## src/rtl/ring_mem_requester_pkg.sv

```systemverilog
// Shared ring definitions: slot-type macros, address-word field positions, requester FSM states.
// Address word layout: [28] = read flag, [25:0] = line address, all other bits zero.
`ifndef RING_DEFS_SV
`define RING_DEFS_SV
`define Null      4'd0
`define Token     4'd1
`define Address   4'd2
`define WriteData 4'd3
`endif

package ring_mem_requester_pkg;

    localparam logic [3:0] SLOT_NULL      = `Null;
    localparam logic [3:0] SLOT_TOKEN     = `Token;
    localparam logic [3:0] SLOT_ADDRESS   = `Address;
    localparam logic [3:0] SLOT_WRITEDATA = `WriteData;

    localparam int READ_BIT = 28;
    localparam int ADDR_MSB = 25;

    typedef enum logic [2:0] {
        IDLE       = 3'd0,
        WAIT_TOKEN = 3'd1,
        SEND_WD    = 3'd2,
        RELEASE    = 3'd3,
        WAIT_RD    = 3'd4
    } reqState_t;

    function automatic logic [31:0] addrWord(input logic isWrite, input logic [ADDR_MSB:0] addr);
        logic [31:0] w;
        w              = '0;
        w[READ_BIT]    = ~isWrite;
        w[ADDR_MSB:0]  = addr;
        return w;
    endfunction

endpackage

```

## src/rtl/ring_line_assembler.sv

```systemverilog
// Collects four 32-bit words addressed to MY_ID into one 128-bit line (word0 = [31:0]).
// Latency: done pulses the cycle after the fourth word is captured; line holds until the next done.
// Backpressure: none; words are taken whenever enable is high and dest matches, clear wins over capture.
module ring_line_assembler #(
    parameter logic [3:0] MY_ID = 4'd1
) (
    input  logic         clock,
    input  logic         resetB,
    input  logic         clear,
    input  logic         enable,
    input  logic [3:0]   dest,
    input  logic [31:0]  word,
    output logic         lastWord,
    output logic         done,
    output logic [127:0] line
);

    logic [1:0]  rcnt;
    logic [95:0] partial;
    logic        capture;

    assign capture  = enable && (dest == MY_ID) && !clear;
    assign lastWord = capture && (rcnt == 2'd3);

    always_ff @(posedge clock) begin
        if (!resetB) begin
            rcnt    <= 2'd0;
            partial <= '0;
            done    <= 1'b0;
            line    <= '0;
        end else begin
            done <= lastWord;
            if (clear) begin
                rcnt <= 2'd0;
            end else if (capture) begin
                rcnt <= rcnt + 2'd1;
                case (rcnt)
                    2'd0:    partial[31:0]  <= word;
                    2'd1:    partial[63:32] <= word;
                    2'd2:    partial[95:64] <= word;
                    default: line           <= {word, partial};
                endcase
            end
        end
    end

endmodule

```

## src/rtl/ring_mem_requester.sv

```systemverilog
// Ring node feeding the memory mux: injects Address (+4 WriteData) on token, then re-issues token; assembles read lines.
// Latency: write token-in to token-out 5 cycles, read 1 cycle; rspValid one cycle after release / last read word.
// Backpressure: one request outstanding, reqReady low from accept until the cycle after rspValid. Option: RD_TIMEOUT_EN.
module ring_mem_requester
    import ring_mem_requester_pkg::*;
#(
    parameter logic [3:0] MY_ID   = 4'd1,
    parameter int         TIMEOUT = 1023
) (
    input  logic           clock,
    input  logic           resetB,
    input  logic [31:0]    RingIn,
    input  logic [3:0]     SlotTypeIn,
    input  logic [3:0]     SourceIn,
    output logic [31:0]    RingOut,
    output logic [3:0]     SlotTypeOut,
    output logic [3:0]     SourceOut,
    input  logic [31:0]    RDreturn,
    input  logic [3:0]     RDdest,
    input  logic           reqValid,
    input  logic           reqWrite,
    input  logic [25:0]    reqAddr,
    input  logic [127:0]   reqData,
    output logic           reqReady,
    output logic           rspValid,
    output logic [127:0]   rspData,
    output logic           rdTimeout
);

    reqState_t    state;
    logic         isWrite;
    logic [25:0]  lineAddr;
    logic [127:0] lineData;
    logic [1:0]   wcnt;
    logic         rspValidReg;
    logic         tokenSeen;
    logic         timeoutHit;
    logic [31:0]  wdWord;

    logic         asmLast;
    logic         asmDone;
    logic [127:0] asmLine;

    assign tokenSeen = (state == WAIT_TOKEN) && (SlotTypeIn == `Token);

    always_comb begin
        wdWord = lineData[31:0];
        case (wcnt)
            2'd1:    wdWord = lineData[63:32];
            2'd2:    wdWord = lineData[95:64];
            2'd3:    wdWord = lineData[127:96];
            default: wdWord = lineData[31:0];
        endcase
    end

    // Own slot only while holding the token; every other cycle is a straight wire.
    always_comb begin
        RingOut     = RingIn;
        SlotTypeOut = SlotTypeIn;
        SourceOut   = SourceIn;
        case (state)
            WAIT_TOKEN: begin
                if (SlotTypeIn == `Token) begin
                    RingOut     = addrWord(isWrite, lineAddr);
                    SlotTypeOut = `Address;
                    SourceOut   = MY_ID;
                end
            end
            SEND_WD: begin
                RingOut     = wdWord;
                SlotTypeOut = `WriteData;
                SourceOut   = MY_ID;
            end
            RELEASE: begin
                RingOut     = 32'd0;
                SlotTypeOut = `Token;
                SourceOut   = 4'd0;
            end
            default: ;
        endcase
    end

    always_ff @(posedge clock) begin
        if (!resetB) begin
            state       <= IDLE;
            reqReady    <= 1'b0;
            rspValidReg <= 1'b0;
            wcnt        <= 2'd0;
            isWrite     <= 1'b0;
            lineAddr    <= '0;
            lineData    <= '0;
        end else begin
            rspValidReg <= 1'b0;
            case (state)
                IDLE: begin
                    if (reqValid && reqReady) begin
                        isWrite  <= reqWrite;
                        lineAddr <= reqAddr;
                        lineData <= reqData;
                        reqReady <= 1'b0;
                        state    <= WAIT_TOKEN;
                    end else begin
                        reqReady <= 1'b1;
                    end
                end
                WAIT_TOKEN: begin
                    if (tokenSeen) begin
                        wcnt  <= 2'd0;
                        state <= isWrite ? SEND_WD : RELEASE;
                    end
                end
                SEND_WD: begin
                    wcnt <= wcnt + 2'd1;
                    if (wcnt == 2'd3) begin
                        state <= RELEASE;
                    end
                end
                RELEASE: begin
                    if (isWrite) begin
                        rspValidReg <= 1'b1;
                        state       <= IDLE;
                    end else begin
                        state <= WAIT_RD;
                    end
                end
                WAIT_RD: begin
                    if (timeoutHit) begin
                        rspValidReg <= 1'b1;
                        state       <= IDLE;
                    end else if (asmLast) begin
                        state <= IDLE;
                    end
                end
                default: state <= IDLE;
            endcase
        end
    end

    ring_line_assembler #(
        .MY_ID (MY_ID)
    ) u_assembler (
        .clock    (clock),
        .resetB   (resetB),
        .clear    (timeoutHit),
        .enable   (state == WAIT_RD),
        .dest     (RDdest),
        .word     (RDreturn),
        .lastWord (asmLast),
        .done     (asmDone),
        .line     (asmLine)
    );

    assign rspValid = rspValidReg | asmDone;

`ifdef RD_TIMEOUT_EN
    localparam int TCW = ($clog2(TIMEOUT + 1) > 10) ? $clog2(TIMEOUT + 1) : 10;

    logic [TCW-1:0] rdCnt;
    logic           rdTimeoutReg;
    logic           rspOnes;

    assign timeoutHit = (state == WAIT_RD) && (rdCnt == TCW'(TIMEOUT - 1));

    // Counter idles at zero outside WAIT_RD, so it is already cleared on entry.
    always_ff @(posedge clock) begin
        if (!resetB) begin
            rdCnt        <= '0;
            rdTimeoutReg <= 1'b0;
            rspOnes      <= 1'b0;
        end else begin
            rdCnt <= (state == WAIT_RD) ? rdCnt + 1'b1 : '0;
            if (timeoutHit) begin
                rdTimeoutReg <= 1'b1;
                rspOnes      <= 1'b1;
            end else if (asmLast) begin
                rspOnes <= 1'b0;
            end
        end
    end

    assign rdTimeout = rdTimeoutReg;
    assign rspData   = rspOnes ? {128{1'b1}} : asmLine;
`else
    assign timeoutHit = 1'b0;
    assign rdTimeout  = 1'b0;
    assign rspData    = asmLine;
`endif

    always_ff @(posedge clock) begin
        if (resetB) begin
            assert (MY_ID != 4'd0 && TIMEOUT > 0)
                else $error("ring_mem_requester: MY_ID must be nonzero and TIMEOUT positive");
            if (state == SEND_WD || state == RELEASE) begin
                assert (SlotTypeIn == `Null || SlotTypeIn == `Token)
                    else $error("ring_mem_requester: foreign slot overwritten while holding token");
            end
            if (state != WAIT_RD) begin
                assert (RDdest != MY_ID)
                    else $error("ring_mem_requester: read word for this node outside WAIT_RD dropped");
            end
        end
    end

endmodule
```

## config.mk

```make
export PLATFORM = ihp-sg13g2
export DESIGN_NAME = ring_mem_requester
export DESIGN_NICKNAME = d
export VERILOG_FILES = /design/src/rtl/ring_mem_requester_pkg.sv /design/src/rtl/ring_line_assembler.sv /design/src/rtl/ring_mem_requester.sv
export SDC_FILE = /design/constraint.sdc
export NUM_CORES = 1
export LEC_CHECK = 0
export BUFFER_PORTS_ARGS = -buffer_cell sg13g2_buf_4
export CORE_MARGIN = 25
export CORE_UTILIZATION = 35
export DETAILED_ROUTE_END_ITERATION = 10
export PLACE_DENSITY = 0.61
export SLEW_MARGIN = 20
export SYNTH_ARGS = -nofsm -noshare
export SYNTH_HDL_FRONTEND = slang
export SYNTH_SLANG_ARGS = --single-unit
```

## constraint.sdc

```tcl
create_clock -name clock -period 1.2 [get_ports clock]
set_input_delay 0.18 -clock clock [delete_from_list [all_inputs] [get_ports clock]]
set_output_delay 0.18 -clock clock [all_outputs]
set_load 0.05 [all_outputs]
```

## ihp-sg13g2_excerpts/config.mk

```make
# Excerpt of ihp-sg13g2/config.mk
# A value set with ?= is a default, which the design's own settings replace.
export DONT_USE_CELLS += \
sg13g2_lgcp_1 \
sg13g2_sighold \
sg13g2_slgcp_1 \
sg13g2_dfrbp_2
export IO_PLACER_V ?= Metal2
export IO_PLACER_H ?= Metal3
export CORE_MARGIN ?= 17.5
export PLACE_DENSITY ?= 0.65
export MIN_ROUTING_LAYER    ?= Metal2
export MAX_ROUTING_LAYER    ?= Metal5
```

## ihp-sg13g2_excerpts/tech.lef

```lef
# Excerpt of ihp-sg13g2/lef/sg13g2_tech.lef
LAYER Metal2
  TYPE ROUTING ;
  DIRECTION VERTICAL ;
  PITCH 0.48 ;
  WIDTH 0.20 ;
END Metal2
LAYER Metal3
  TYPE ROUTING ;
  DIRECTION HORIZONTAL ;
  PITCH 0.42 ;
  WIDTH 0.20 ;
END Metal3
LAYER Metal4
  TYPE ROUTING ;
  DIRECTION VERTICAL ;
  PITCH 0.48 ;
  WIDTH 0.20 ;
END Metal4
LAYER Metal5
  TYPE ROUTING ;
  DIRECTION HORIZONTAL ;
  PITCH 0.42 ;
  WIDTH 0.20 ;
END Metal5
# Excerpt of ihp-sg13g2/lef/sg13g2_stdcell.lef
SITE CoreSite
  CLASS CORE ;
  SIZE 0.48 BY 3.78 ;
END CoreSite
```

## ihp-sg13g2_excerpts/setRC.tcl

```tcl
# Excerpt of ihp-sg13g2/setRC.tcl
# kohm/um and pF/um, for estimates until the routed wires are extracted.
set_layer_rc -layer Metal2 -resistance 2.53519E-03 -capacitance 1.69121E-04
set_layer_rc -layer Metal3 -resistance 1.54329E-03 -capacitance 1.82832E-04
set_layer_rc -layer Metal4 -resistance 6.31424E-04 -capacitance 1.66454E-04
set_layer_rc -layer Metal5 -resistance 6.84051E-04 -capacitance 8.57431E-05
set_wire_rc -signal -resistance 2.07259E-03 -capacitance 1.73072E-04
set_wire_rc -clock -resistance 2.48603E-03 -capacitance 1.44812E-04
```

## ihp-sg13g2_excerpts/cells.lib

```liberty
/* Parts of the Liberty data used for synthesis and timing (excerpt, values as in the source).
   Cells: for some kinds of gate, the type with the most instances after synthesis of run 1. Some
   cells of the worst setup path after synthesis of run 1 are included. Some of that path's arcs
   have their delay table, with only the index points near the path's slews and loads. Where several
   tables fit an arc's edges, the slowest sets its delay; tables that set no delay on this path are
   left out. Other cells, attributes and tables are omitted. */
/* ihp-sg13g2/lib/sg13g2_stdcell_typ_1p20V_25C.lib */
library (sg13g2_stdcell_typ_1p20V_25C) {
  delay_model : table_lookup;
  capacitive_load_unit (1,pf);
  leakage_power_unit : "1pW";
  time_unit : "1ns";
  voltage_unit : "1V";
  nom_temperature : 25;
  nom_voltage : 1.2;
  operating_conditions (sg13g2_stdcell_typ_1p20V_25C) {
    process : 1;
    temperature : 25;
    voltage : 1.2;
  }
  lu_table_template (TIMING_DELAY_7x7ds1) {
    variable_1 : input_net_transition;
    variable_2 : total_output_net_capacitance;
  }
  cell (sg13g2_and2_1) {
    area : 9.072;
    cell_leakage_power : 137.61;
    pin (X) {
      direction : "output";
      function : "(A*B)";
    }
    pin (A) {
      direction : "input";
      capacitance : 0.00254256;
    }
    pin (B) {
      direction : "input";
      capacitance : 0.00253612;
    }
  }
  cell (sg13g2_buf_1) {
    area : 7.2576;
    cell_leakage_power : 110.317;
    pin (X) {
      direction : "output";
      function : "A";
    }
    pin (A) {
      direction : "input";
      capacitance : 0.00226339;
    }
  }
  cell (sg13g2_buf_2) {
    area : 9.072;
    pin (X) {
      direction : "output";
      function : "A";
      timing () {
        related_pin : "A";
        timing_sense : positive_unate;
        timing_type : combinational;
        cell_rise (TIMING_DELAY_7x7ds1) {
          index_1 ("0.0186, 0.0966, 0.174");
          index_2 ("0.001, 0.0468, 0.078, 0.1296");
          values ( \
            "0.0560683, 0.126202, 0.169967, 0.241918", \
            "0.0935084, 0.164723, 0.20844, 0.280341", \
            "0.117733, 0.190429, 0.234213, 0.306203" \
          );
        }
      }
    }
    pin (A) {
      direction : "input";
      capacitance : 0.00261926;
    }
  }
  cell (sg13g2_dfrbpq_1) {
    area : 48.9888;
    cell_leakage_power : 510.516;
    pin (Q) {
      direction : "output";
      function : "IQ";
      timing () {
        related_pin : "CLK";
        timing_sense : non_unate;
        timing_type : rising_edge;
        cell_rise (TIMING_DELAY_7x7ds1) {
          index_1 ("0.0186, 0.0966");
          index_2 ("0.001, 0.0234");
          values ( \
            "0.156312, 0.221556", \
            "0.193883, 0.259702" \
          );
        }
      }
    }
    pin (CLK) {
      direction : "input";
      capacitance : 0.00276968;
    }
    pin (D) {
      direction : "input";
      capacitance : 0.00141962;
    }
    pin (RESET_B) {
      direction : "input";
      capacitance : 0.00508666;
    }
    ff (IQ,IQN) {
      clear : "RESET_B'";
      clocked_on : "CLK";
      next_state : "D";
    }
  }
  cell (sg13g2_mux2_1) {
    area : 18.144;
    cell_leakage_power : 246.339;
    pin (X) {
      direction : "output";
      function : "(!S*A0)+(S*A1)";
    }
    pin (A0) {
      direction : "input";
      capacitance : 0.00278055;
    }
    pin (A1) {
      direction : "input";
      capacitance : 0.00288461;
    }
    pin (S) {
      direction : "input";
      capacitance : 0.00505031;
    }
  }
  cell (sg13g2_mux4_1) {
    area : 38.1024;
    pin (X) {
      direction : "output";
      function : "(A0*(!S0*!S1))+(A1*(S0*!S1))+(A2*(!S0*S1))+(A3*(S0*S1))";
      timing () {
        related_pin : "S0";
        timing_sense : negative_unate;
        timing_type : combinational;
        when : "(A2 * !A3 * S1)";
        cell_fall (TIMING_DELAY_7x7ds1) {
          index_1 ("0.0966, 0.174, 0.3294");
          index_2 ("0.001, 0.0234, 0.039");
          values ( \
            "0.234428, 0.315231, 0.355565", \
            "0.259685, 0.3404, 0.380296", \
            "0.296848, 0.377372, 0.417106" \
          );
        }
      }
    }
    pin (A0) {
      direction : "input";
      capacitance : 0.0027824;
    }
    pin (A1) {
      direction : "input";
      capacitance : 0.00275974;
    }
    pin (A2) {
      direction : "input";
      capacitance : 0.00278105;
    }
    pin (A3) {
      direction : "input";
      capacitance : 0.00284281;
    }
    pin (S0) {
      direction : "input";
      capacitance : 0.00824878;
    }
    pin (S1) {
      direction : "input";
      capacitance : 0.00501805;
    }
  }
  cell (sg13g2_o21ai_1) {
    area : 9.072;
    pin (Y) {
      direction : "output";
      function : "!((A1+A2)*B1)";
      timing () {
        related_pin : "B1";
        timing_sense : negative_unate;
        timing_type : combinational;
        when : "(!A1 * A2)";
        cell_fall (TIMING_DELAY_7x7ds1) {
          index_1 ("0.0186, 0.0966, 0.174");
          index_2 ("0.039, 0.0648");
          values ( \
            "0.189685, 0.295857", \
            "0.230136, 0.336448", \
            "0.268314, 0.376429" \
          );
        }
      }
    }
    pin (A1) {
      direction : "input";
      capacitance : 0.00337155;
    }
    pin (A2) {
      direction : "input";
      capacitance : 0.0033406;
    }
    pin (B1) {
      direction : "input";
      capacitance : 0.00320963;
    }
  }
}
```

# Cells and area after synthesis of run 1, for the excerpt's cell types
# synth_cells_by_type
lib_cell	n	area_um2
and2_1	418	3792.1
dfrbpq_1	389	19056.6
mux2_1	379	6876.6
buf_1	73	529.8
o21ai_1	37	335.7
mux4_1	32	1219.3
buf_2	28	254.0
other types (27)	177	2178.0
all cells	1533	34242.1

# Cell delays on the worst setup path before layout of run 1
# No wires, ideal clock.
# synth_path_start
path_kind	reg-to-output
launch_clk_at_ns	0.0000
# synth_arcs
lib_cell	pins	edge_in_out	input_transition_ns	output_load_pF	arc_delay_ns	t_out_ns
dfrbpq_1	CLK->Q	rise->rise	0.0000	0.0027	0.1522	0.1522
buf_2	A->X	rise->rise	0.0235	0.0670	0.1569	0.3091
buf_2	A->X	rise->rise	0.1449	0.0983	0.2528	0.5620
mux4_1	S0->X	rise->fall	0.2085	0.0029	0.2748	0.8367
a22oi_1	B1->Y	fall->rise	0.0409	0.0033	0.0795	0.9162
o21ai_1	B1->Y	rise->fall	0.0710	0.0500	0.2622	1.1784
# synth_path_end
arrival_time_ns	1.1784
t_required_ns	1.0200
setup_slack_ns	-0.1584

==> results of run 1 <==
[report_power, final]
| group | internal (µW) | switching (µW) |
|---|---|---|
| clock | 7920 | 3990 |
| combinational | 1480 | 947 |
| sequential | 17900 | 105 |
[cells by family after synthesis]
| kind of cell | after synthesis | share of synthesized area [%] |
|---|---|---|
| muxes | 411 | 23.6 |
| and+or+nand+nor | 465 | 12.4 |
| xor gates and xnor gates | 1 | 0.0424 |
| DFF | 389 | 55.7 |
| buffers and inverters | 194 | 6.17 |
| other | 2 | 0.0424 |
| AOI/OAI and AO/OA | 71 | 2.06 |
[metrics by stage]
step,worst slack [ps],area (µm²),setup TNS [ps],hold WS (ps)
final,-297,50900,-53040,145
after global routing,-440,50900,-87590,62.4
after CTS,-364,49300,-25240,86.3
after detailed placement,-442,44500,-33130,365
after global placement,-176,44400,-23410,360
after floorplan,-3.43,37200,-75.3,348
[layer usage]
layer / track usage [%] / part of all wire, %
Metal2: 20.3 / 56
Metal3: 12.2 / 41
Metal4: 0.163 / 2.6
Metal5: 0 / 0
[Yosys cell counts (all sizes together) (2+ instances only)]
| library cell | n | share of area (%) |
|---|---|---|
| and2 | 418 | 11 |
| dfrbpq | 389 | 56 |
| mux2 | 379 | 20 |
| buf | 154 | 5.5 |
| inv | 40 | 0.64 |
| o21ai | 37 | 0.98 |
| mux4 | 32 | 3.6 |
| a22oi | 29 | 0.92 |
| nand2 | 12 | 0.25 |
| nor2 | 9 | 0.20 |
| nand3 | 4 | 0.11 |
| nor3 | 4 | 0.17 |
| a21oi | 3 | 0.079 |
| nand3b | 3 | 0.11 |
| nand4 | 3 | 0.095 |
| nor2b | 3 | 0.090 |
| or2 | 3 | 0.079 |
| and4 | 2 | 0.085 |
| nand2b | 2 | 0.053 |
[sequential cells by signal (all words and copies together), names as in the netlist]
register and flops:
u_assembler.line 128, isWrite 1, lineData 128, reqReady 1
lineAddr 26, u_assembler.done 1, wcnt 2, u_assembler.partial 96
state 3, rspValidReg 1, u_assembler.rcnt 2
[area by class of cell]
cell class,count,area [µm²],area share [%]
multi-input cells,948,13100,25.7
flip-flops and latches,389,19100,37.4
inverters,40,220,0.431
repair buffers,698,12700,25.0
clock buffers,66,2970,5.84
tie cells,390,2830,5.56
[critical path, stage by stage, from the launching register on]
cell and delay, ps:
dfrbpq_2 210, buf_16 90, buf_16 80, buf_2 80, mux4_1 270, a22oi_1 110
o21ai_1 70, buf_4 120
[path summary, 6_finish.rpt]
check,startpoint,end,depth (start not counted)
max,wcnt[0]$_SDFFE_PN0P_,RingOut[5],7
min,reqAddr[23],lineAddr[23]$_SDFFE_PN0P_,3
max reg2reg,state[2]$_SDFFE_PN0P_,lineData[79]$_SDFFE_PN0P_,11
min reg2reg,isWrite$_SDFFE_PN0P_,rspValidReg$_SDFF_PN0_,1
[what timing repair did]
item                       in CTS  in global routing
gates resized for setup       148                109
setup endpoints to repair     314                417
setup buffers                  31                 37
pin swaps                      41                 31
hold buffers                    0                  0
==> qor.yml, run 1 <==
layoutNonFillerInstCount: 2531
drv_fanout: 0
r2r_slack_ps: -170
synth_ff_type: "dfrbpq_1"
wl_metal3_um: 33900
buffer_ports.inserted: 403
rows: 82
final_layout_size_suffix_gt1_share_pct: 26.4
layout_setup_ws_ps: -297
maxSlewHeadroom_pct: 90.4
fp.coreArea_um2: 96700
wl_metal4_um: 2090
cts_buffer_depth: 3
critPathKind: "register to primary output"
drtAntennaViolNets: 0
diodes: 0
violations: "setup timing"
p_leak_uw: 3.37
post-route-util_pct: 52.7
peakVddDrop_uv: 11600
cp.arrival_ps: 1320
run_status: "finished with violations"
ys_seq_area_share_pct: 55.7
drt_iter0_drc: 512
tapCellCount: 0
path_clk_slew_ps: 30
powerDensity_nw_per_um2: 635
finalSetupViolCount: 417
syn_to_final_growth_pct: 48.7
cap_violations: 0
antenna_found_initial: 0
io_pins: 405
grt_max_degree: 9
placed_cells: 2412
synthesis.area_um2: 34200
insertion_delay_ps: 290
viasPerCell: 5.17
grt-ovfl-total: 0
crit_path_end_kind: "primary output"
syn-instance-count: 1533
grt_pass1_wl_um: 118000
wl_per_cell_um: 32.4
fin_nets: 2759
crit_required_ps: 1020
dp_hpwl_um: 66300
cts_inserted_buffers: 58
yosys_warnings: 1
avgSynthCellArea_um2: 22.3
ctsRootBufferMaster: "buf_16"
finalWirelength_um: 82000
grt_pass1_vias: 14579
final_common_cell: "and2_1"
place.gp.congestion: 0.553
startpoint_type: "register"
min_path_type: "primary input to register"
initial_core_util_pct: 35.4
drv_slew: 0
ys_seq_elements: 389
drt_first_pass_iters: 7
fmax_mhz: 668
fin_skew_ps: 6.12
fillers: 5091
grtUsageTotal_pct: 7.96
wl_metal2_um: 46100
via_count: 13092
cp_max_fo: 6
fp.dieArea_um2: 132000
numClockSinks: 389
rsz0062_at_grt: "yes"
dieWidth_um: 363
p_total_uw: 32400
hold_viol: 0
min_period_over_period_pct: 125
final_cell_mix: "416 x and2_1, 403 x buf_4, 389 x tiehi"
drc_errors: 0
tritoncts: "done"
layout_min_cycle_time_ps: 1500
worst_pin_slew_ps: 241
htreeDepth: 3
synth.distinct_cells: 34
die_height_um: 363
No activity file was read; power rests on OpenSTA's default activity.
==> run 2: changes to the inputs <==
--- a/config.mk
+++ b/config.mk
@@ -6,10 +6,12 @@
 export NUM_CORES = 1
 export LEC_CHECK = 0
 export BUFFER_PORTS_ARGS = -buffer_cell sg13g2_buf_4
+export CELL_PAD_IN_SITES_DETAIL_PLACEMENT = 1
+export CELL_PAD_IN_SITES_GLOBAL_PLACEMENT = 2
 export CORE_MARGIN = 25
 export CORE_UTILIZATION = 35
 export DETAILED_ROUTE_END_ITERATION = 10
-export PLACE_DENSITY = 0.61
+export PLACE_DENSITY = 0.8
 export SLEW_MARGIN = 20
 export SYNTH_ARGS = -nofsm -noshare
 export SYNTH_HDL_FRONTEND = slang
==> run 2 against run 1 <==
Routed wire length rose by 1.4%. First-iteration DRC count shrank 12%. Sequential share of layout area increased by 1.2 points. The run still ends with setup timing unresolved. Count of clock-buffer cells in the layout unchanged. Largest cell class unchanged. Sequential power barely moved. Core utilization shrank 1.6 points. Cell count is 1.2% lower. Design area down 3.1%.
==> qor.yml, run 2 (synthesized netlist as in run 1, its figures left out) <==
design_area_um2: 49400  # -3.1%
crit_required_ps: 1020  # about the same
finalSetupViolCount: 394  # -5.5%
critPathKind: "register to primary output"
wl_per_cell_um: 33.2  # +2.6%
final_layout_size_suffix_gt1_share_pct: 25.9  # -0.48 points
dieWidth_um: 363  # unchanged
grt_pass1_wl_um: 122000  # +3.1%
fillers: 5917  # +16%
min_period_over_period_pct: 126  # +1.1 points
fin_nets: 2729  # -1.1%
viasPerCell: 5.16  # -0.17%
cts_inserted_buffers: 58  # unchanged
rows: 82  # unchanged
layout_min_cycle_time_ps: 1510  # +13.0 ps
buffer_ports.inserted: 403  # unchanged
grtUsageTotal_pct: 8.14  # +0.18 points
grt_pass1_vias: 14744  # +1.1%
largestRegisters: "lineData: 128 flops, u_assembler.line: 128 flops, u_assembler.partial: 96 flops"
drc_errors: 0  # unchanged
drt_first_pass_iters: 4  # -3
cts_buffer_depth: 3  # unchanged
startpoint_type: "register"
fin_tns_setup_ps: -33570  # +19470 ps
grt-ovfl-total: 0  # unchanged
layout_setup_ws_ps: -310  # -13.0 ps
cap_violations: 0  # unchanged
reg2regPathDepth: 11  # unchanged
run_status: "finished with violations"
violations: "setup timing"
whs_path_depth: 3  # unchanged
powerDensity_nw_per_um2: 656  # +3.2%
final_cell_mix: "416 x and2_1, 405 x buf_4, 389 x tiehi"
tapCellCount: 0  # unchanged
htreeDepth: 3  # unchanged
ctsRootBufferMaster: "buf_16"
peakVddDrop_uv: 9020  # -22%
io_pins: 405  # unchanged
tritoncts: "done"
fp.coreArea_um2: 96700  # unchanged
cp.arrival_ps: 1330  # about the same
path_clk_slew_ps: 30  # about the same
hold_slack_ps: 150  # +4.24 ps
p_total_uw: 32400  # about the same
dp_hpwl_um: 66900  # +0.91%
fmax_mhz: 662  # -0.86%
maxSlewHeadroom_pct: 91.3  # +0.91 points
via_count: 12915  # -1.4%
syn_to_final_growth_pct: 44.1
numClockSinks: 389  # unchanged
fin_skew_ps: 10.5  # +4.35 ps
drv_slew: 0  # unchanged
diodes: 0  # unchanged
drv_fanout: 0  # unchanged
wl_metal3_um: 33900  # +0.22%
finalWirelength_um: 83100  # +1.4%
drtAntennaViolNets: 0  # unchanged
final_common_cell: "and2_1"
insertion_delay_ps: 290  # about the same
fp.dieArea_um2: 132000  # unchanged
crit_path_end_kind: "primary output"
drt_iter0_drc: 453  # -12%
cp_max_fo: 7  # +1
initial_core_util_pct: 35.4  # unchanged
wl_metal2_um: 48500  # +5.3%
worst_pin_slew_ps: 218  # -22.8 ps
place.gp.congestion: 0.559  # +1.0%
p_leak_uw: 3.20  # -4.9%
place_area_um2: 44100  # -0.80%
min_path_type: "primary input to register"
grt_max_degree: 9  # unchanged
antenna_found_initial: 0  # unchanged
rsz0062_at_grt: "yes"
wl_metal4_um: 681  # -67%
post-route-util_pct: 51.0  # -1.6 points
hold_viol: 0  # unchanged
die_height_um: 363  # unchanged
-- run 2: what timing repair did --
| action | in CTS | in global routing |
|---|---|---|
| resized for setup | 158 | 18 |
| setup buffers | 35 | 11 |
| pin swaps | 44 | 19 |
| endpoints found under the setup margin | 330 | 399 |
| hold buffers | 0 | 0 |
-- run 2: metrics by stage --
step | instances | setup slack [ps]
final | 2501 | -310
after global routing | 2501 | -443
after CTS | 2500 | -370
after detailed placement | 2401 | -226
after global placement | 2399 | -134
after floorplan | 1921 | -3.43
-- run 2: path summary, 6_finish.rpt --
check,startpoint,end,slack [ps]
worst max register to register,state[0]$_SDFFE_PN0P_,lineAddr[25]$_SDFFE_PN0P_,-140
worst min-delay path,reqAddr[0],lineAddr[0]$_SDFFE_PN0P_,150
worst max-delay path,wcnt[0]$_SDFFE_PN0P_,RingOut[25],-310
worst min register to register,isWrite$_SDFFE_PN0P_,rspValidReg$_SDFF_PN0_,340
-- run 2: layer usage --
| layer | up-vias | GRT usage [%] | part of all wire [%] |
|---|---|---|---|
| Metal2 | 5786 | 21.1 | 58 |
| Metal1 | 7076 | - | - |
| Metal3 | 53 | 12.2 | 41 |
| Metal5 | - | 0 | 0 |
| Metal4 | 0 | 0.124 | 0.82 |
-- run 2: power by group --
| part | switching [µW] | total, µW | internal, µW |
|---|---|---|---|
| sequential | 102 | 18000 | 17900 |
| clock | 4040 | 12000 | 7920 |
| combinational | 947 | 2360 | 1410 |
-- run 2: cell type report --
class	instances	area [µm²]	area share (%)
repair buffers	668	11200	22.7
flip-flops and latches	389	19100	38.6
tie cells	390	2830	5.73
inverters	40	220	0.445
clock buffers	66	2970	6.02
multi-input cells	948	13100	26.5
-- run 2: critical path, cell delays in order, from the launching register on --
cell,delay [ps]
dfrbpq_2,210
buf_16,90
buf_1,90
buf_8,80
mux4_1,250
a22oi_1,110
o21ai_1,70
buf_4,120
==> run 3: changes to the inputs <==
--- a/config.mk
+++ b/config.mk
@@ -11,7 +11,7 @@
 export CORE_MARGIN = 25
 export CORE_UTILIZATION = 35
 export DETAILED_ROUTE_END_ITERATION = 10
-export PLACE_DENSITY = 0.8
+export PLACE_DENSITY = 0.84
 export SLEW_MARGIN = 20
 export SYNTH_ARGS = -nofsm -noshare
 export SYNTH_HDL_FRONTEND = slang
==> run 3 against run 2 <==
The flow still finishes with violations (setup timing). Sequential share of layout area down 0.99 points. Core utilization grew 1.3 points. Via count is 3.3% higher. Total power about the same. Count of clock-buffer cells in the layout is the same. Clock skew is 4.1 ps lower. Fmax grew 0.14%. Register-to-register slack lost 70 ps. Flip-flop and latch count did not move. First-iteration DRC count grew 15%. Clock power barely moved. Highest routed layer unchanged.
==> qor.yml, run 3 (synthesized netlist as in run 1, its figures left out) <==
fp.coreArea_um2: 96700  # unchanged
finalWirelength_um: 87000  # +4.7%
design_area_um2: 50700  # +2.6%
drv_fanout: 0  # unchanged
fin_tns_setup_ps: -59180  # -25610 ps
grtUsageTotal_pct: 8.38  # +0.24 points
place_ws_ps: -377  # -151 ps
io_pins: 405  # unchanged
r2r-end: "u_assembler.partial[17]$_SDFFE_PN0P_"
tritoncts: "done"
crit_end: "RingOut[19]"
ctsRootBufferMaster: "buf_16"
antenna_found_initial: 0  # unchanged
cap_violations: 0  # unchanged
worst_pin_slew_ps: 204  # -13.9 ps
fin_nets: 2763  # +1.2%
crit_required_ps: 1020  # about the same
cp_max_fo: 7  # unchanged
final_layout_size_suffix_gt1_share_pct: 26.5  # +0.60 points
wl_metal3_um: 34200  # +0.83%
min_period_over_period_pct: 126  # -0.17 points
via_count: 13341  # +3.3%
path_cells: "nor2b_2, and4_1, buf_8, buf_16, buf_2, a22oi_1, o21ai_1, buf_4"
drtAntennaViolNets: 0  # unchanged
r2r_start: "state[1]$_SDFFE_PN0P_"
drt_iter0_drc: 519  # +15%
dieWidth_um: 363  # unchanged
cp.arrival_ps: 1330  # about the same
syn_to_final_growth_pct: 47.9
comb_power_share_pct: 7.3  # about the same
startpoint: "state[0]$_SDFFE_PN0P_"
peakVddDrop_uv: 12600  # +40%
die_height_um: 363  # unchanged
critPathKind: "register to primary output"
cpMaxStageDelayCell: "dfrbpq_2"
grt-ovfl-total: 0  # unchanged
fmax_mhz: 663  # +0.14%
final_cell_mix: "417 x and2_1, 402 x buf_4, 389 x tiehi"
buffer_ports.inserted: 403  # unchanged
rsz0062_at_grt: "yes"
run_status: "finished with violations"
path_clk_slew_ps: 30  # about the same
insertion_delay_ps: 290  # about the same
place.gp.congestion: 0.550  # -1.6%
drt_first_pass_iters: 4  # unchanged
maxSlewHeadroom_pct: 91.9  # +0.56 points
p_clk_share_pct: 36.9  # about the same
min_path_type: "primary input to register"
layoutNonFillerInstCount: 2535  # +1.4%
cts_inserted_buffers: 58  # unchanged
critPathMaxStageDelay_ps: 190  # -60 ps
grt_pass1_vias: 15048  # +2.1%
grt_max_degree: 9  # unchanged
finalSetupViolCount: 417  # +5.8%
wl_metal4_um: 1600  # +130%
netSwitchingFraction_pct: 15.7  # about the same
dp_hpwl_um: 69700  # +4.1%
drc_errors: 0  # unchanged
fin_skew_ps: 6.39  # -4.07 ps
wl_metal2_um: 51200  # +5.5%
p_sw_uw: 5090  # about the same
largestRegisters: "lineData: 128 flops, u_assembler.line: 128 flops, u_assembler.partial: 96 flops"
whs_path_depth: 3  # unchanged
hold_slack_ps: 150  # +0.287 ps
drv_slew: 0  # unchanged
grt_pass1_wl_um: 125000  # +2.6%
hold_viol: 0  # unchanged
sequentialPowerShare_pct: 55.7  # about the same
tapCellCount: 0  # unchanged
wl_per_cell_um: 34.3  # +3.3%
startpoint_type: "register"
layout_min_cycle_time_ps: 1510  # -2.09 ps
numClockSinks: 389  # unchanged
final_common_cell: "and2_1"
p_leak_uw: 3.15  # -1.6%
rows: 82  # unchanged
placed_cells: 2409  # +0.33%
r2r_slack_ps: -210  # -70 ps
initial_core_util_pct: 35.4  # unchanged
cts_buffer_depth: 3  # unchanged
crit_path_end_kind: "primary output"
place_area_um2: 44400  # +0.68%
htreeDepth: 3  # unchanged
reg2regPathDepth: 9  # -2
layout_setup_ws_ps: -308  # +2.09 ps
p_int_uw: 27300  # about the same
fp.dieArea_um2: 132000  # unchanged
violations: "setup timing"
viasPerCell: 5.26  # +1.9%
powerDensity_nw_per_um2: 639  # -2.6%
diodes: 0  # unchanged
## run 3: critical path: cells and delay by family (launching register included)
kind,cells,cell delay (ps)
buf+inv,4,420
simple gates,2,290
flops,1,190
compound gates,2,130
## run 3: worst min-delay path by stage
| stage | startpoint | to | slack (ps) |
|---|---|---|---|
| after floorplan | isWrite$_SDFFE_PN0P_ | rspValidReg$_SDFF_PN0_ | 350 |
| after global placement | u_assembler.rcnt[1]$_SDFFE_PN0P_ | u_assembler.rcnt[1]$_SDFFE_PN0P_ | 330 |
| after detailed placement | isWrite$_SDFFE_PN0P_ | rspValidReg$_SDFF_PN0_ | 340 |
| after CTS | reqData[126] | lineData[126]$_SDFFE_PN0P_ | 80 |
| after global routing | reqData[126] | lineData[126]$_SDFFE_PN0P_ | 80 |
| final | reqData[3] | lineData[3]$_SDFFE_PN0P_ | 150 |
## run 3: layout make-up
cell class | instances | area (µm²)
clock buffers | 66 | 2970
repair buffers | 702 | 12500
fillers | 5855 | 46000
inverters | 40 | 220
tie cells | 390 | 2830
flip-flops and latches | 389 | 19100
multi-input cells | 948 | 13100
## run 3: repair_timing
item | 4_1_cts | 5_1_grt
hold buffers | 0 | 0
setup buffers | 45 | 45
pin swaps | 34 | 26
endpoints found under the setup margin | 310 | 422
resized for setup | 99 | 148
## run 3: stage by stage
step                total power (µW)  utilization, %
CTS                            32300            50.5
floorplan                      19300               -
global placement               20100            45.9
detailed placement             20200            45.9
global route                   33100            52.4
finish                         32300            52.4
## run 3: power by group through the flow
stage | Sequential [µW] | Clock (µW) | Combinational (µW)
3_3_place_gp | 18200 | 0 | 1970
4_1_cts | 18000 | 12100 | 2160
6_report | 18000 | 11900 | 2380
2_1_floorplan | 18100 | 0 | 1140
3_5_place_dp | 18200 | 0 | 2010
5_1_grt | 18000 | 12500 | 2550
## run 3: metal layers
layer	track usage [%]	vias to the layer above	part of all wire (%)
Metal1	-	7127	-
Metal2	22.2	6083	59
Metal3	12.3	131	39
Metal4	0	0	1.8
Metal5	0	-	0
